`src/rtl/sync_fifo_flags.sv`:
```
`default_nettype none
// ============================================================================
// Module   : sync_fifo_flags
// Purpose  : Single-clock FIFO using MSB-extended read/write pointers. Provides
//            an occupancy count, programmable almost_full/almost_empty
//            thresholds and a selectable read mode (registered or
//            first-word-fall-through).
// Ports    :
//   clk          - clock; all state updates on the rising edge
//   rst_n        - synchronous, active-low reset (priority over all activity)
//   w_en         - write request
//   data_in      - write data [DATA_WIDTH]
//   r_en         - read request (FWFT=1: pop/acknowledge the head entry)
//   data_out     - read data [DATA_WIDTH]
//   full         - count == DEPTH
//   empty        - count == 0
//   almost_full  - count >= AF_LEVEL
//   almost_empty - count <= AE_LEVEL
//   count        - stored entries, 0..DEPTH [PTR_WIDTH+1]
//   overflow     - sticky, write attempted while full   (SYNC_FIFO_ERR_FLAGS_EN)
//   underflow    - sticky, read attempted while empty   (SYNC_FIFO_ERR_FLAGS_EN)
// Options  : define SYNC_FIFO_ERR_FLAGS_EN to add the overflow/underflow ports.
// Revision : 1.0 - initial release
// ============================================================================
module sync_fifo_flags #(
    parameter int DEPTH      = 8,
    parameter int DATA_WIDTH = 8,
    parameter int AF_LEVEL   = 6,
    parameter int AE_LEVEL   = 2,
    parameter int FWFT       = 0,
    parameter int PTR_WIDTH  = $clog2(DEPTH)
) (
    input  logic                  clk,
    input  logic                  rst_n,
    input  logic                  w_en,
    input  logic [DATA_WIDTH-1:0] data_in,
    input  logic                  r_en,
    output logic [DATA_WIDTH-1:0] data_out,
    output logic                  full,
    output logic                  empty,
    output logic                  almost_full,
    output logic                  almost_empty,
    output logic [PTR_WIDTH:0]    count
`ifdef SYNC_FIFO_ERR_FLAGS_EN
    ,
    output logic                  overflow,
    output logic                  underflow
`endif
);

    localparam logic [PTR_WIDTH:0] c_af_level = (PTR_WIDTH+1)'(AF_LEVEL);
    localparam logic [PTR_WIDTH:0] c_ae_level = (PTR_WIDTH+1)'(AE_LEVEL);

    logic [DATA_WIDTH-1:0] r_mem [DEPTH];
    logic [PTR_WIDTH:0]    r_w_ptr;
    logic [PTR_WIDTH:0]    r_r_ptr;

    logic [PTR_WIDTH:0]    w_count;
    logic                  w_full;
    logic                  w_empty;
    logic                  w_wr_accept;
    logic                  w_rd_accept;

    // All flags come from registered pointers only, so no path from the
    // request inputs reaches them.
    assign w_count = r_w_ptr - r_r_ptr;
    assign w_full  = (r_w_ptr[PTR_WIDTH] != r_r_ptr[PTR_WIDTH]) &&
                     (r_w_ptr[PTR_WIDTH-1:0] == r_r_ptr[PTR_WIDTH-1:0]);
    assign w_empty = (r_w_ptr == r_r_ptr);

    assign w_wr_accept = w_en && !w_full;
    assign w_rd_accept = r_en && !w_empty;

    assign count        = w_count;
    assign full         = w_full;
    assign empty        = w_empty;
    assign almost_full  = (w_count >= c_af_level);
    assign almost_empty = (w_count <= c_ae_level);

    // Pointer update; the MSB toggles on each wrap of the address bits.
    always_ff @(posedge clk) begin
        if (!rst_n) begin
            r_w_ptr <= '0;
            r_r_ptr <= '0;
        end else begin
            if (w_wr_accept) begin
                r_w_ptr <= r_w_ptr + 1'b1;
            end
            if (w_rd_accept) begin
                r_r_ptr <= r_r_ptr + 1'b1;
            end
        end
    end

    // Storage array is deliberately not reset. A write cycle coinciding with
    // reset is gated so the discarded entry never lands in memory.
    always_ff @(posedge clk) begin
        if (rst_n && w_wr_accept) begin
            r_mem[r_w_ptr[PTR_WIDTH-1:0]] <= data_in;
        end
    end

    generate
        if (FWFT != 0) begin : g_fwft
            // Head entry is presented directly; zero while nothing is stored.
            assign data_out = w_empty ? '0 : r_mem[r_r_ptr[PTR_WIDTH-1:0]];
        end else begin : g_reg_read
            logic [DATA_WIDTH-1:0] r_data_out;

            always_ff @(posedge clk) begin
                if (!rst_n) begin
                    r_data_out <= '0;
                end else if (w_rd_accept) begin
                    r_data_out <= r_mem[r_r_ptr[PTR_WIDTH-1:0]];
                end
            end

            assign data_out = r_data_out;
        end
    endgenerate

`ifdef SYNC_FIFO_ERR_FLAGS_EN
    logic r_overflow;
    logic r_underflow;

    always_ff @(posedge clk) begin
        if (!rst_n) begin
            r_overflow  <= 1'b0;
            r_underflow <= 1'b0;
        end else begin
            if (w_en && w_full) begin
                r_overflow <= 1'b1;
            end
            if (r_en && w_empty) begin
                r_underflow <= 1'b1;
            end
        end
    end

    assign overflow  = r_overflow;
    assign underflow = r_underflow;
`endif

endmodule
`default_nettype wire

```
`config.mk`:
```
export PLATFORM = asap7
export DESIGN_NAME = sync_fifo_flags
export DESIGN_NICKNAME = d
export VERILOG_FILES = /design/src/rtl/sync_fifo_flags.sv
export SDC_FILE = /design/constraint.sdc
export NUM_CORES = 1
export LEC_CHECK = 0
export BUFFER_PORTS_ARGS = -buffer_cell BUFx2_ASAP7_75t_R
export CORE_MARGIN = 3
export CORE_UTILIZATION = 40
export CORNER = BC
export DETAILED_ROUTE_END_ITERATION = 8
export PLACE_DENSITY = 0.61
export SYNTH_ARGS = -nofsm -noshare
export SYNTH_HDL_FRONTEND = slang
export SYNTH_SLANG_ARGS = --single-unit
```
`constraint.sdc`:
```
# times in ps, capacitances in fF
create_clock -name clk -period 245 [get_ports clk]
set_clock_uncertainty 15 [all_clocks]
set_input_delay 49 -clock clk [delete_from_list [all_inputs] [get_ports clk]]
set_output_delay 49 -clock clk [all_outputs]
set_load 0.5 [all_outputs]
```
Word-level counts from Yosys, hierarchy flattened

Memories as Yosys holds them, arrays and structs flattened. A register that Yosys moved wholly into a read port is not among the register bits.
Index checks and enable logic that the tools add are counted.

Add/subtract/negate cells: 3
Order comparisons: 2
Equality and inequality tests: 3
Mux-type cells: 2
Reduce and logical (&&, ||, !) cells: 7

Operators with widths:

| cell                | count |
|---|---|
| $add 4x1->4 const B | 2 |
| $eq 4x4->1          | 1 |
| $ge 4x3->1 const B  | 1 |
| $le 4x2->1 const B  | 1 |
| $logic_and 1x1->1   | 4 |
| $sub 4x4->4         | 1 |
| $eq 3x3->1          | 1 |
| $logic_not 1->1     | 3 |
| $mux 1              | 2 |
| $ne 1x1->1          | 1 |

Register bits after elaboration: 8
RAM bits: 64
Memories kept: 1

Memory list:

| memory | depth | bits a word | rd ports | clocked after memory_dff | wr ports | RTL line | RTL |
|---|---|---|---|---|---|---|---|
| r_mem  | 8     | 8           | 1        | 1                        | 1        | 54       | `logic [DATA_WIDTH-1:0] r_mem [DEPTH];` |

Longest topological paths before layout

Gate-level depths: netlist of run 1.

Depth after elaboration: 7
Depth in mapped cells: 9
Gate-level depth less buffers: 7

Least setup slack after synthesis of run 1

No wires, ideal clock.

Path kind: register -> output
Start point: reg r_r_ptr[0]
End point: out almost_full
Data arrival time: 213.8 ps
Slack: -32.8 ps
Stages on the path, launching flop included: 8
Path buffers: 1
Cell sequence: DFFHQNx1 -> BUFx2 -> INVx1 -> AND2x2 -> FAx1 -> INVx1 -> FAx1 -> AO21x1

Word-level cells in the longest chain between the ends: 2

RTL lines:

| element                | RTL line | RTL |
|---|---|---|
| start, declared        | 56       | `logic [PTR_WIDTH:0] r_r_ptr;` |
| start signal, assigned | 90       | `r_r_ptr <= r_r_ptr + 1'b1;` |
| $sub 4x4->4            | 66       | `assign w_count = r_w_ptr - r_r_ptr;` |
| net count[2]           | 43       | `output logic [PTR_WIDTH:0] count` |
| $ge 4x3->1             | 77       | `assign almost_full = (w_count >= c_af_level);` |
| end, declared          | 41       | `output logic almost_full,` |

The timed path passes the listed nets, and every way through them passes these cells.

Worst setup path after layout of run 1

Start point: reg r_r_ptr[0]
End point: out almost_full

Word-level cells in the longest chain between the ends: 2

RTL lines:

| element     | RTL line |
|---|---|
| $sub 4x4->4 | 66 |
| $ge 4x3->1  | 77 |

Every way passes these cells.

==> flow_summary.yaml, run 1 <==
critical_path:
  r2r-start: "r_r_ptr[0]$_SDFFE_PN0P_"
  reg2reg_depth: 9
  crit_arrival_ps: 225
  critPathMaxStageDelay_ps: 49
  critPathSlowestCell: "DFFHQNx2"
  cpMostUsedCell: "FAx1"
  r2r_slack_ps: -2
  cp_max_fo: 3
  endpoint_kind: "output port"
  worstPathCellList: "INVx5 > AND2x4 > FAx1 > INVx1 > FAx1 > XNOR2x2 > AO21x1 > BUFx3"
  worstPathRequired_ps: 181
  start_kind: "register"
  worst_r2r_endpoint: "r_mem[1][0]$_DFFE_PP_"
  critPathKind: "register to output port"
layout:
  nNetsFinal: 530
  antenna-diode-count: 0
  fin_area_sq_um: 65.9
  fin_cells: 608
  drive_above_1_share_pct: 28.3
  nFillCells: 718
  final_core_util_pct: 45.8
  multi_input_area_sq_um: 29.0
  regArea_sq_um: 23.3
  syn_to_final_growth_pct: 12.0
sta:
  fin_ws_ps: -43.9
  rsz0062_at_grt: "yes"
  finalSetupTns_ps: -218
  worst_pin_slew_ps: 133
  relSlewSlack_pct: 58.4
  fmax_mhz: 3460
  slew_violations: 0
  final_hold_viol_count: 0
  period_needed_ps: 289
  holdWs_ps: 7.89
  finalSetupViolCount: 25
  fin_crit_sh_pct: 118
detailed_routing:
  postRouteWirelength_um: 1310
  wl_per_cell_um: 2.15
  firstDrtPassIters: 4
  ant_nets: 0
  drc_errors: 0
  drtIter0Drc: 128
  num_vias: 4174
  viasPerCell: 6.87
global_route:
  groute.usage.overall_pct: 4.86
  grt_pass1_wl_um: 2020
  grt_pass1_vias: 3828
  grt_max_degree: 52
  grt-ovfl-total: 0
yosys:
  ys_dominant_reg_cell: "DFFHQNx1"
  synth.top_cell.area_share_pct: 39.7
  yosys_warnings: 1
  synth_most_common_cell: "INVx1"
  synth_area_leaders: "DFFHQNx1, AO21x1, AND3x1"
  syn_area_per_cell_sq_um: 0.121
  ys_types: 30
  ys_seq_elements: 80
  async_reset_ff_share_pct: 0
  synth_top_cell_by_area: "DFFHQNx1"
  ys_top_cells_by_count: "INVx1, DFFHQNx1, AO21x1"
  mappedNetlistNets: 500
  synth_cells: 486
  yosysSeqAreaShare_pct: 39.7
  syn-cell-area_sq_um: 58.8
power_and_ir_drop:
  leakagePower_nw: 46.2
  totalPowerFinal_mw: 1.29
  power_density_mw_per_mm2: 19600
  ir_worst_vdd_mv: 4.11
hold_path:
  holdPathEnd: "r_w_ptr[0]$_SDFFE_PN0P_"
  hold_start: "rst_n"
  hold_path.class: "input pin to register"
  min_path_cells: 2
floorplan:
  start_util_pct: 40.9
  fp.dieArea_sq_um: 329
  fp.dieH_um: 18.1
  row_count: 44
  die_w_um: 18.1
  core_area_sq_um: 144
  ioPinCount: 28
clocking:
  clk_latency_ps: 48
  hold_buffers: 0
  clk_path_buf_depth: 2
  cts_tree: "built"
  htree_levels: 3
  clk_pin_slew_ps: 18
  cts_made_buffers: 9
  cts.sinks: 80
  root_buffer: "BUFx4"
placement:
  place.gp.congestion: 0.559
  preCtsSetupSlack_ps: -4.07
  dp_hpwl_um: 931
  post_dp_cell_area_sq_um: 62.0
  dp_cells: 583
  io_buffers: 27
outcome:
  outcome: "complete, but fails checks"
  failed_checks: "setup timing"
run:
  maxCapViolCount: 0
==> power breakdown <==
part / internal (mW) / leakage (nW) / switching (mW) / total (mW)
combinational: 0.186 / 32.0 / 0.161 / 0.347
clock: 0.136 / 1.17 / 0.170 / 0.306
sequential: 0.605 / 13.0 / 0.0349 / 0.640
==> worst max-delay path: cells and delay by family (launching register included) <==
kind | cells | cell delay, ps
xor+xnor | 1 | 31
buf+inv | 3 | 31
simple gates | 1 | 14
compound gates | 1 | 17
fa+ha+maj | 2 | 34
flops | 1 | 49
==> metal layers <==
metal,up-vias,track usage (%),wire (um)
M7,-,0,0
M5,0,1.12,24
M6,0,0,0
M4,20,1.98,120
M2,2280,11.6,572
M3,190,8.91,592
M1,1684,-,-
==> timing repair <==
action	4_1_cts	5_1_grt
gates resized for setup	21	9
cloned	1	0
setup endpoints to repair	7	80
setup buffers	7	3
pin swaps	4	12
==> state kept, by name, indices dropped and copies added (netlist names) <==
name      flops
r_mem        64
data_out      8
r_r_ptr       4
r_w_ptr       4
==> kinds of logic after synthesis <==
family / after synthesis / share of synthesized area, %
buf+inv: 121 / 11.8
flops: 80 / 39.7
compound gates: 128 / 23.3
simple gates: 149 / 22.8
fa+ha+maj: 2 / 0.694
xor+xnor: 6 / 1.66
==> cell type report <==
type                    count  area share [%]
clock buffers              13            2.08
clock inverters             2           0.266
inverters                  85            5.84
multi-input cells         285            44.0
flip-flops and latches     80            35.4
well taps                  88            3.90
repair buffers             55            8.50
==> layout by cell type (no fill, tap or decap), drive strengths merged <==
| cell | instances |
|---|---|
| INV | 87 |
| DFFHQN | 80 |
| AO21 | 78 |
| AND3 | 70 |
| BUF | 68 |
| NAND2 | 37 |
| OA211 | 35 |
| OR3 | 15 |
| AND2 | 12 |
| AO31 | 8 |
| AND5 | 6 |
| XOR2 | 3 |
| NOR2 | 3 |
| AND4 | 3 |
| AOI22 | 3 |
| XNOR2 | 3 |
| OR4 | 3 |
| FA | 2 |
| AOI211 | 1 |
| OA21 | 1 |
| AOI21 | 1 |
| OAI21 | 1 |
==> how the worst max path moves through the flow <==
stage,from,end,slack [ps],depth (start not counted)
after CTS,r_r_ptr[0]$_SDFFE_PN0P_,almost_full,-45,8
after global placement,r_r_ptr[0]$_SDFFE_PN0P_,almost_full,0.6,7
after detailed placement,r_r_ptr[0]$_SDFFE_PN0P_,almost_full,-4,7
final,r_r_ptr[0]$_SDFFE_PN0P_,almost_full,-44,8
after floorplan,r_r_ptr[0]$_SDFFE_PN0P_,almost_full,-5,7
after global routing,r_r_ptr[0]$_SDFFE_PN0P_,almost_full,-54,8
No activity file was read; power rests on OpenSTA's default activity.
==> inputs of run 2 (changes only) <==
--- a/config.mk
+++ b/config.mk
@@ -6,11 +6,11 @@
 export NUM_CORES = 1
 export LEC_CHECK = 0
 export BUFFER_PORTS_ARGS = -buffer_cell BUFx2_ASAP7_75t_R
-export CORE_MARGIN = 3
+export CORE_MARGIN = 1.5
 export CORE_UTILIZATION = 40
 export CORNER = BC
 export DETAILED_ROUTE_END_ITERATION = 8
-export PLACE_DENSITY = 0.61
+export PLACE_DENSITY = 0.59
 export SYNTH_ARGS = -nofsm -noshare
 export SYNTH_HDL_FRONTEND = slang
 export SYNTH_SLANG_ARGS = --single-unit
==> constraint.sdc (replaced) <==
# times in ps, capacitances in fF
create_clock -name clk -period 290 [get_ports clk]
set_clock_uncertainty 15 [all_clocks]
set_input_delay 58 -clock clk [delete_from_list [all_inputs] [get_ports clk]]
set_output_delay 58 -clock clk [all_outputs]
set_load 0.5 [all_outputs]
==> run 2 against run 1 <==
Net effect:
- largest power group unchanged
- the run still ends with setup timing unresolved
- worst hold slack better by 11 ps
- setup slack better by 40 ps
- routed wire length is 4.4% lower
==> flow_summary.yaml, run 2 (synthesis results as in run 1) <==
floorplan:
  fp.dieArea_sq_um: 229
  fp.dieH_um: 15.1
  die_w_um: 15.1
  start_util_pct: 40.9
  row_count: 44
  core_area_sq_um: 144
  ioPinCount: 28
clocking:
  cts.sinks: 80
  clk_pin_slew_ps: 19
  cts_made_buffers: 9
  cts_tree: "built"
  hold_buffers: 0
  htree_levels: 3
  root_buffer: "BUFx4"
  clk_path_buf_depth: 2
  clk_latency_ps: 48
layout:
  nNetsFinal: 520
  antenna-diode-count: 0
  fin_cells: 599
  drive_above_1_share_pct: 25.6
  largest_reg_flops: 64
  multi_input_area_sq_um: 28.5
  nFillCells: 750
  syn_to_final_growth_pct: 8.65
  layout_common_cells: "INVx1, DFFHQNx1, AO21x1, AND3x1"
  regArea_sq_um: 23.3
placement:
  io_buffers: 27
  dp_cells: 578
  place.gp.congestion: 0.561
  dp_hpwl_um: 876
critical_path:
  worstSetupStartpoint: "r_r_ptr[0]$_SDFFE_PN0P_"
  r2r-start: "r_r_ptr[1]$_SDFFE_PN0P_"
  reg2reg_depth: 5
  critPathKind: "register to output port"
  worstPathRequired_ps: 217
  start_kind: "register"
  endpoint_kind: "output port"
  crit_arrival_ps: 221
  cp_max_fo: 3
sta:
  relSlewSlack_pct: 48.2
  worst_pin_slew_ps: 166
  holdWs_ps: 18.5
  period_needed_ps: 294
  slew_violations: 0
  fin_crit_sh_pct: 101
  final_hold_viol_count: 0
  fin_ws_ps: -3.88
  rsz0062_at_grt: "yes"
  finalSetupViolCount: 2
  fmax_mhz: 3400
detailed_routing:
  wl_per_cell_um: 2.09
  drtIter0Drc: 102
  drc_errors: 0
  ant_nets: 0
  postRouteWirelength_um: 1250
  firstDrtPassIters: 3
  viasPerCell: 6.98
  num_vias: 4184
run:
  maxCapViolCount: 0
outcome:
  failed_checks: "setup timing"
  outcome: "complete, but fails checks"
power_and_ir_drop:
  ir_worst_vdd_mv: 3.99
  power_density_mw_per_mm2: 17500
  leakagePower_nw: 42.3
global_route:
  grt_pass1_vias: 3620
  grt-ovfl-total: 0
  grt_max_degree: 52
  groute.usage.overall_pct: 6.69
  grt_pass1_wl_um: 1910
hold_path:
  min_path_cells: 2
  hold_start: "data_in[1]"
  hold_path.class: "input pin to register"
==> run 2: what timing repair did <==
action,4_1_cts,5_1_grt
pin swaps,1,1
setup endpoints to repair,6,6
setup buffers,4,1
gates resized for setup,3,4
==> run 2: path summary, 6_finish.rpt <==
check,to,slack (ps)
worst max-delay path,almost_full,-4
worst min-delay path,r_mem[5][1]$_DFFE_PP_,19
worst max register to register,data_out[3]$_SDFFE_PN0P_,46
worst min register to register,r_mem[6][3]$_DFFE_PP_,30
==> run 2: layer usage <==
layer / global-route usage [%] / up-vias / wire length (um)
M4: 2.43 / 19 / 104
M2: 16.7 / 2280 / 558
M7: 0 / - / 0
M6: 0 / 0 / 0
M3: 12.1 / 221 / 570
M1: - / 1664 / -
M5: 1.25 / 0 / 19
==> run 2: final cells by class <==
| class | count | area share, % |
|---|---|---|
| clock inverter | 3 | 0.388 |
| inverter | 85 | 5.98 |
| sequential | 80 | 36.5 |
| tap | 88 | 4.01 |
| clock buffer | 13 | 2.65 |
| multi-input combinational | 285 | 44.7 |
| timing repair buffer | 45 | 5.82 |
==> run 2: critical path, cell delays in order, from the launching register on <==
cell,delay (ps)
DFFHQNx1,41
INVx1,9
AND2x2,16
FAx1,14
INVx1,12
FAx1,18
XNOR2x2,31
AO21x1,17
BUFx3,12
==> run 2: stage by stage <==
| stage | setup TNS, ps | power (mW) | setup slack (ps) | cell area (sq um) | utilization [%] |
|---|---|---|---|---|---|
| 6_report | -4.46 | 1.12 | -3.88 | 63.9 | 44.5 |
| 5_1_grt | -31.4 | 1.15 | -14.7 | 63.9 | 44.5 |
| 4_1_cts | -10.2 | 1.12 | -6.27 | 63.8 | 44.4 |
| 3_5_place_dp | 0 | 0.826 | 13.3 | 61.4 | 42.8 |
| 3_3_place_gp | 0 | 0.824 | 18.1 | 61.4 | 42.8 |
| 2_1_floorplan | 0 | 0.777 | 3.17 | 58.8 | - |
==> run 2: where the power goes <==
group	internal, mW	total (mW)	switching (mW)
combinational	0.146	0.278	0.132
sequential	0.510	0.539	0.0288
clock	0.154	0.304	0.150
==> inputs of run 3 (changes only) <==
--- a/config.mk
+++ b/config.mk
@@ -10,7 +10,8 @@
 export CORE_UTILIZATION = 40
 export CORNER = BC
 export DETAILED_ROUTE_END_ITERATION = 8
-export PLACE_DENSITY = 0.59
+export PLACE_DENSITY_LB_ADDON = 0.05
+export SLEW_MARGIN = 15
 export SYNTH_ARGS = -nofsm -noshare
 export SYNTH_HDL_FRONTEND = slang
 export SYNTH_SLANG_ARGS = --single-unit
==> run 3 against run 2 <==
Net effect:
- largest power group unchanged
- fmax shrank 0.88%
- setup slack lost 2.6 ps
- the run still ends with setup timing unresolved
- power grew 1.0%
==> flow_summary.yaml, run 3 (synthesis results as in run 1) <==
detailed_routing:
  firstDrtPassIters: 4
  drtIter0Drc: 117
  wl_per_cell_um: 2.24
  drc_errors: 0
  viasPerCell: 6.90
  postRouteWirelength_um: 1340
  ant_nets: 0
  num_vias: 4142
critical_path:
  worstPathRequired_ps: 217
  critPathSlowestCell: "DFFHQNx1"
  r2r-start: "r_w_ptr[1]$_SDFFE_PN0P_"
  crit_family: "flip-flops"
  cp_num_cells: 8
  reg2reg_depth: 7
  crit_arrival_ps: 224
  worst-path-buf-inv: 3
  critPathMaxStageDelay_ps: 42
  worstSetupEndpoint: "almost_full"
  worstSetupStartpoint: "r_r_ptr[0]$_SDFFE_PN0P_"
  r2r_slack_ps: 52
  start_kind: "register"
  endpoint_kind: "output port"
  worstPathCellList: "INVx1 > AND2x2 > FAx1 > INVx1 > FAx1 > XNOR2x2 > AO21x1 > BUFx3"
  worst_r2r_endpoint: "r_mem[1][7]$_DFFE_PP_"
  cp_max_fo: 3
  critPathKind: "register to output port"
layout:
  antenna-diode-count: 0
  fin_area_sq_um: 64.1
  fin_cells: 600
  layout_common_cells: "INVx1, DFFHQNx1, AO21x1, AND3x1"
  syn_to_final_growth_pct: 8.92
  largest_reg_flops: 64
  nNetsFinal: 521
  drive_above_1_share_pct: 25.4
  final_common_cell: "INVx1"
power_and_ir_drop:
  leakagePower_nw: 42.5
  ir_worst_vdd_mv: 3.29
  power_density_mw_per_mm2: 17700
clocking:
  clk_path_buf_depth: 2
  htree_levels: 3
  root_buffer: "BUFx4"
  clk_pin_slew_ps: 18
  cts.sinks: 80
  cts_made_buffers: 9
  cts_tree: "built"
  clk_latency_ps: 48
floorplan:
  start_util_pct: 40.9
  row_count: 44
  die_w_um: 15.1
  fp.dieH_um: 15.1
  fp.dieArea_sq_um: 229
  ioPinCount: 28
  core_area_sq_um: 144
sta:
  final_hold_viol_count: 0
  relSlewSlack_pct: 58.3
  holdWs_ps: 20.0
  slew_violations: 0
  fin_crit_sh_pct: 102
  rsz0062_at_grt: "yes"
  period_needed_ps: 297
  worst_pin_slew_ps: 133
  finalSetupViolCount: 2
  fmax_mhz: 3370
  fin_ws_ps: -6.50
global_route:
  grt_pass1_vias: 3743
  grt-ovfl-total: 0
  grt_pass1_wl_um: 2060
  grt_max_degree: 52
  groute.usage.overall_pct: 7.26
outcome:
  failed_checks: "setup timing"
  outcome: "complete, but fails checks"
run:
  maxCapViolCount: 0
placement:
  dp_cells: 579
  post_dp_cell_area_sq_um: 61.6
  io_buffers: 27
  place.gp.congestion: 0.522
  dp_hpwl_um: 912
hold_path:
  hold_path.class: "input pin to register"
[run 3: cell type report]
| cell class | count | area, sq um |
|---|---|---|
| clock buffer | 16 | 2.04 |
| fill | 798 | 79.6 |
| inverter | 85 | 3.78 |
| multi-input combinational | 285 | 28.5 |
| sequential | 80 | 23.3 |
| tap | 88 | 2.57 |
| timing repair buffer | 46 | 3.82 |
[run 3: through the flow]
step | total power, mW | setup slack, ps | setup TNS [ps] | utilization, %
6_report | 1.13 | -6.50 | -9.04 | 44.6
3_3_place_gp | 0.823 | 31.5 | 0 | 42.9
2_1_floorplan | 0.777 | 3.17 | 0 | -
3_5_place_dp | 0.824 | 29.2 | 0 | 42.9
4_1_cts | 1.14 | -7.83 | -11.8 | 44.5
5_1_grt | 1.17 | -15.9 | -29.5 | 44.6
[run 3: how the worst min path moves through the flow]
stage	startpoint	to	slack (ps)	depth (start not counted)
2_1_floorplan	r_mem[6][1]$_DFFE_PP_	r_mem[6][1]$_DFFE_PP_	28	2
3_3_place_gp	r_mem[7][2]$_DFFE_PP_	r_mem[7][2]$_DFFE_PP_	29	2
3_5_place_dp	r_mem[7][2]$_DFFE_PP_	r_mem[7][2]$_DFFE_PP_	29	2
4_1_cts	data_in[1]	r_mem[5][1]$_DFFE_PP_	19	2
5_1_grt	data_in[1]	r_mem[5][1]$_DFFE_PP_	18	2
6_report	data_in[1]	r_mem[5][1]$_DFFE_PP_	20	2
[run 3: repair_timing]
item	CTS	global route
setup buffers	3	2
gates resized for setup	1	0
hold buffers	0	0
endpoints found under the setup margin	4	4
pin swaps	2	2
[run 3: where the power goes]
group / leakage [nW] / switching, mW / internal (mW)
sequential: 13.0 / 0.0283 / 0.511
combinational: 27.8 / 0.129 / 0.145
clock: 1.67 / 0.146 / 0.173
total: 42.5 / 0.304 / 0.829
[run 3: per-layer routing]
layer	share of wire [%]	global-route usage, %	vias up	routed length [um]
M7	0	0	-	0
M6	0	0	0	0
M5	2.0	2.09	0	27
M4	6.5	2.00	25	88
M3	46	13.2	168	615
M2	46	18.0	2281	613
M1	-	-	1668	-
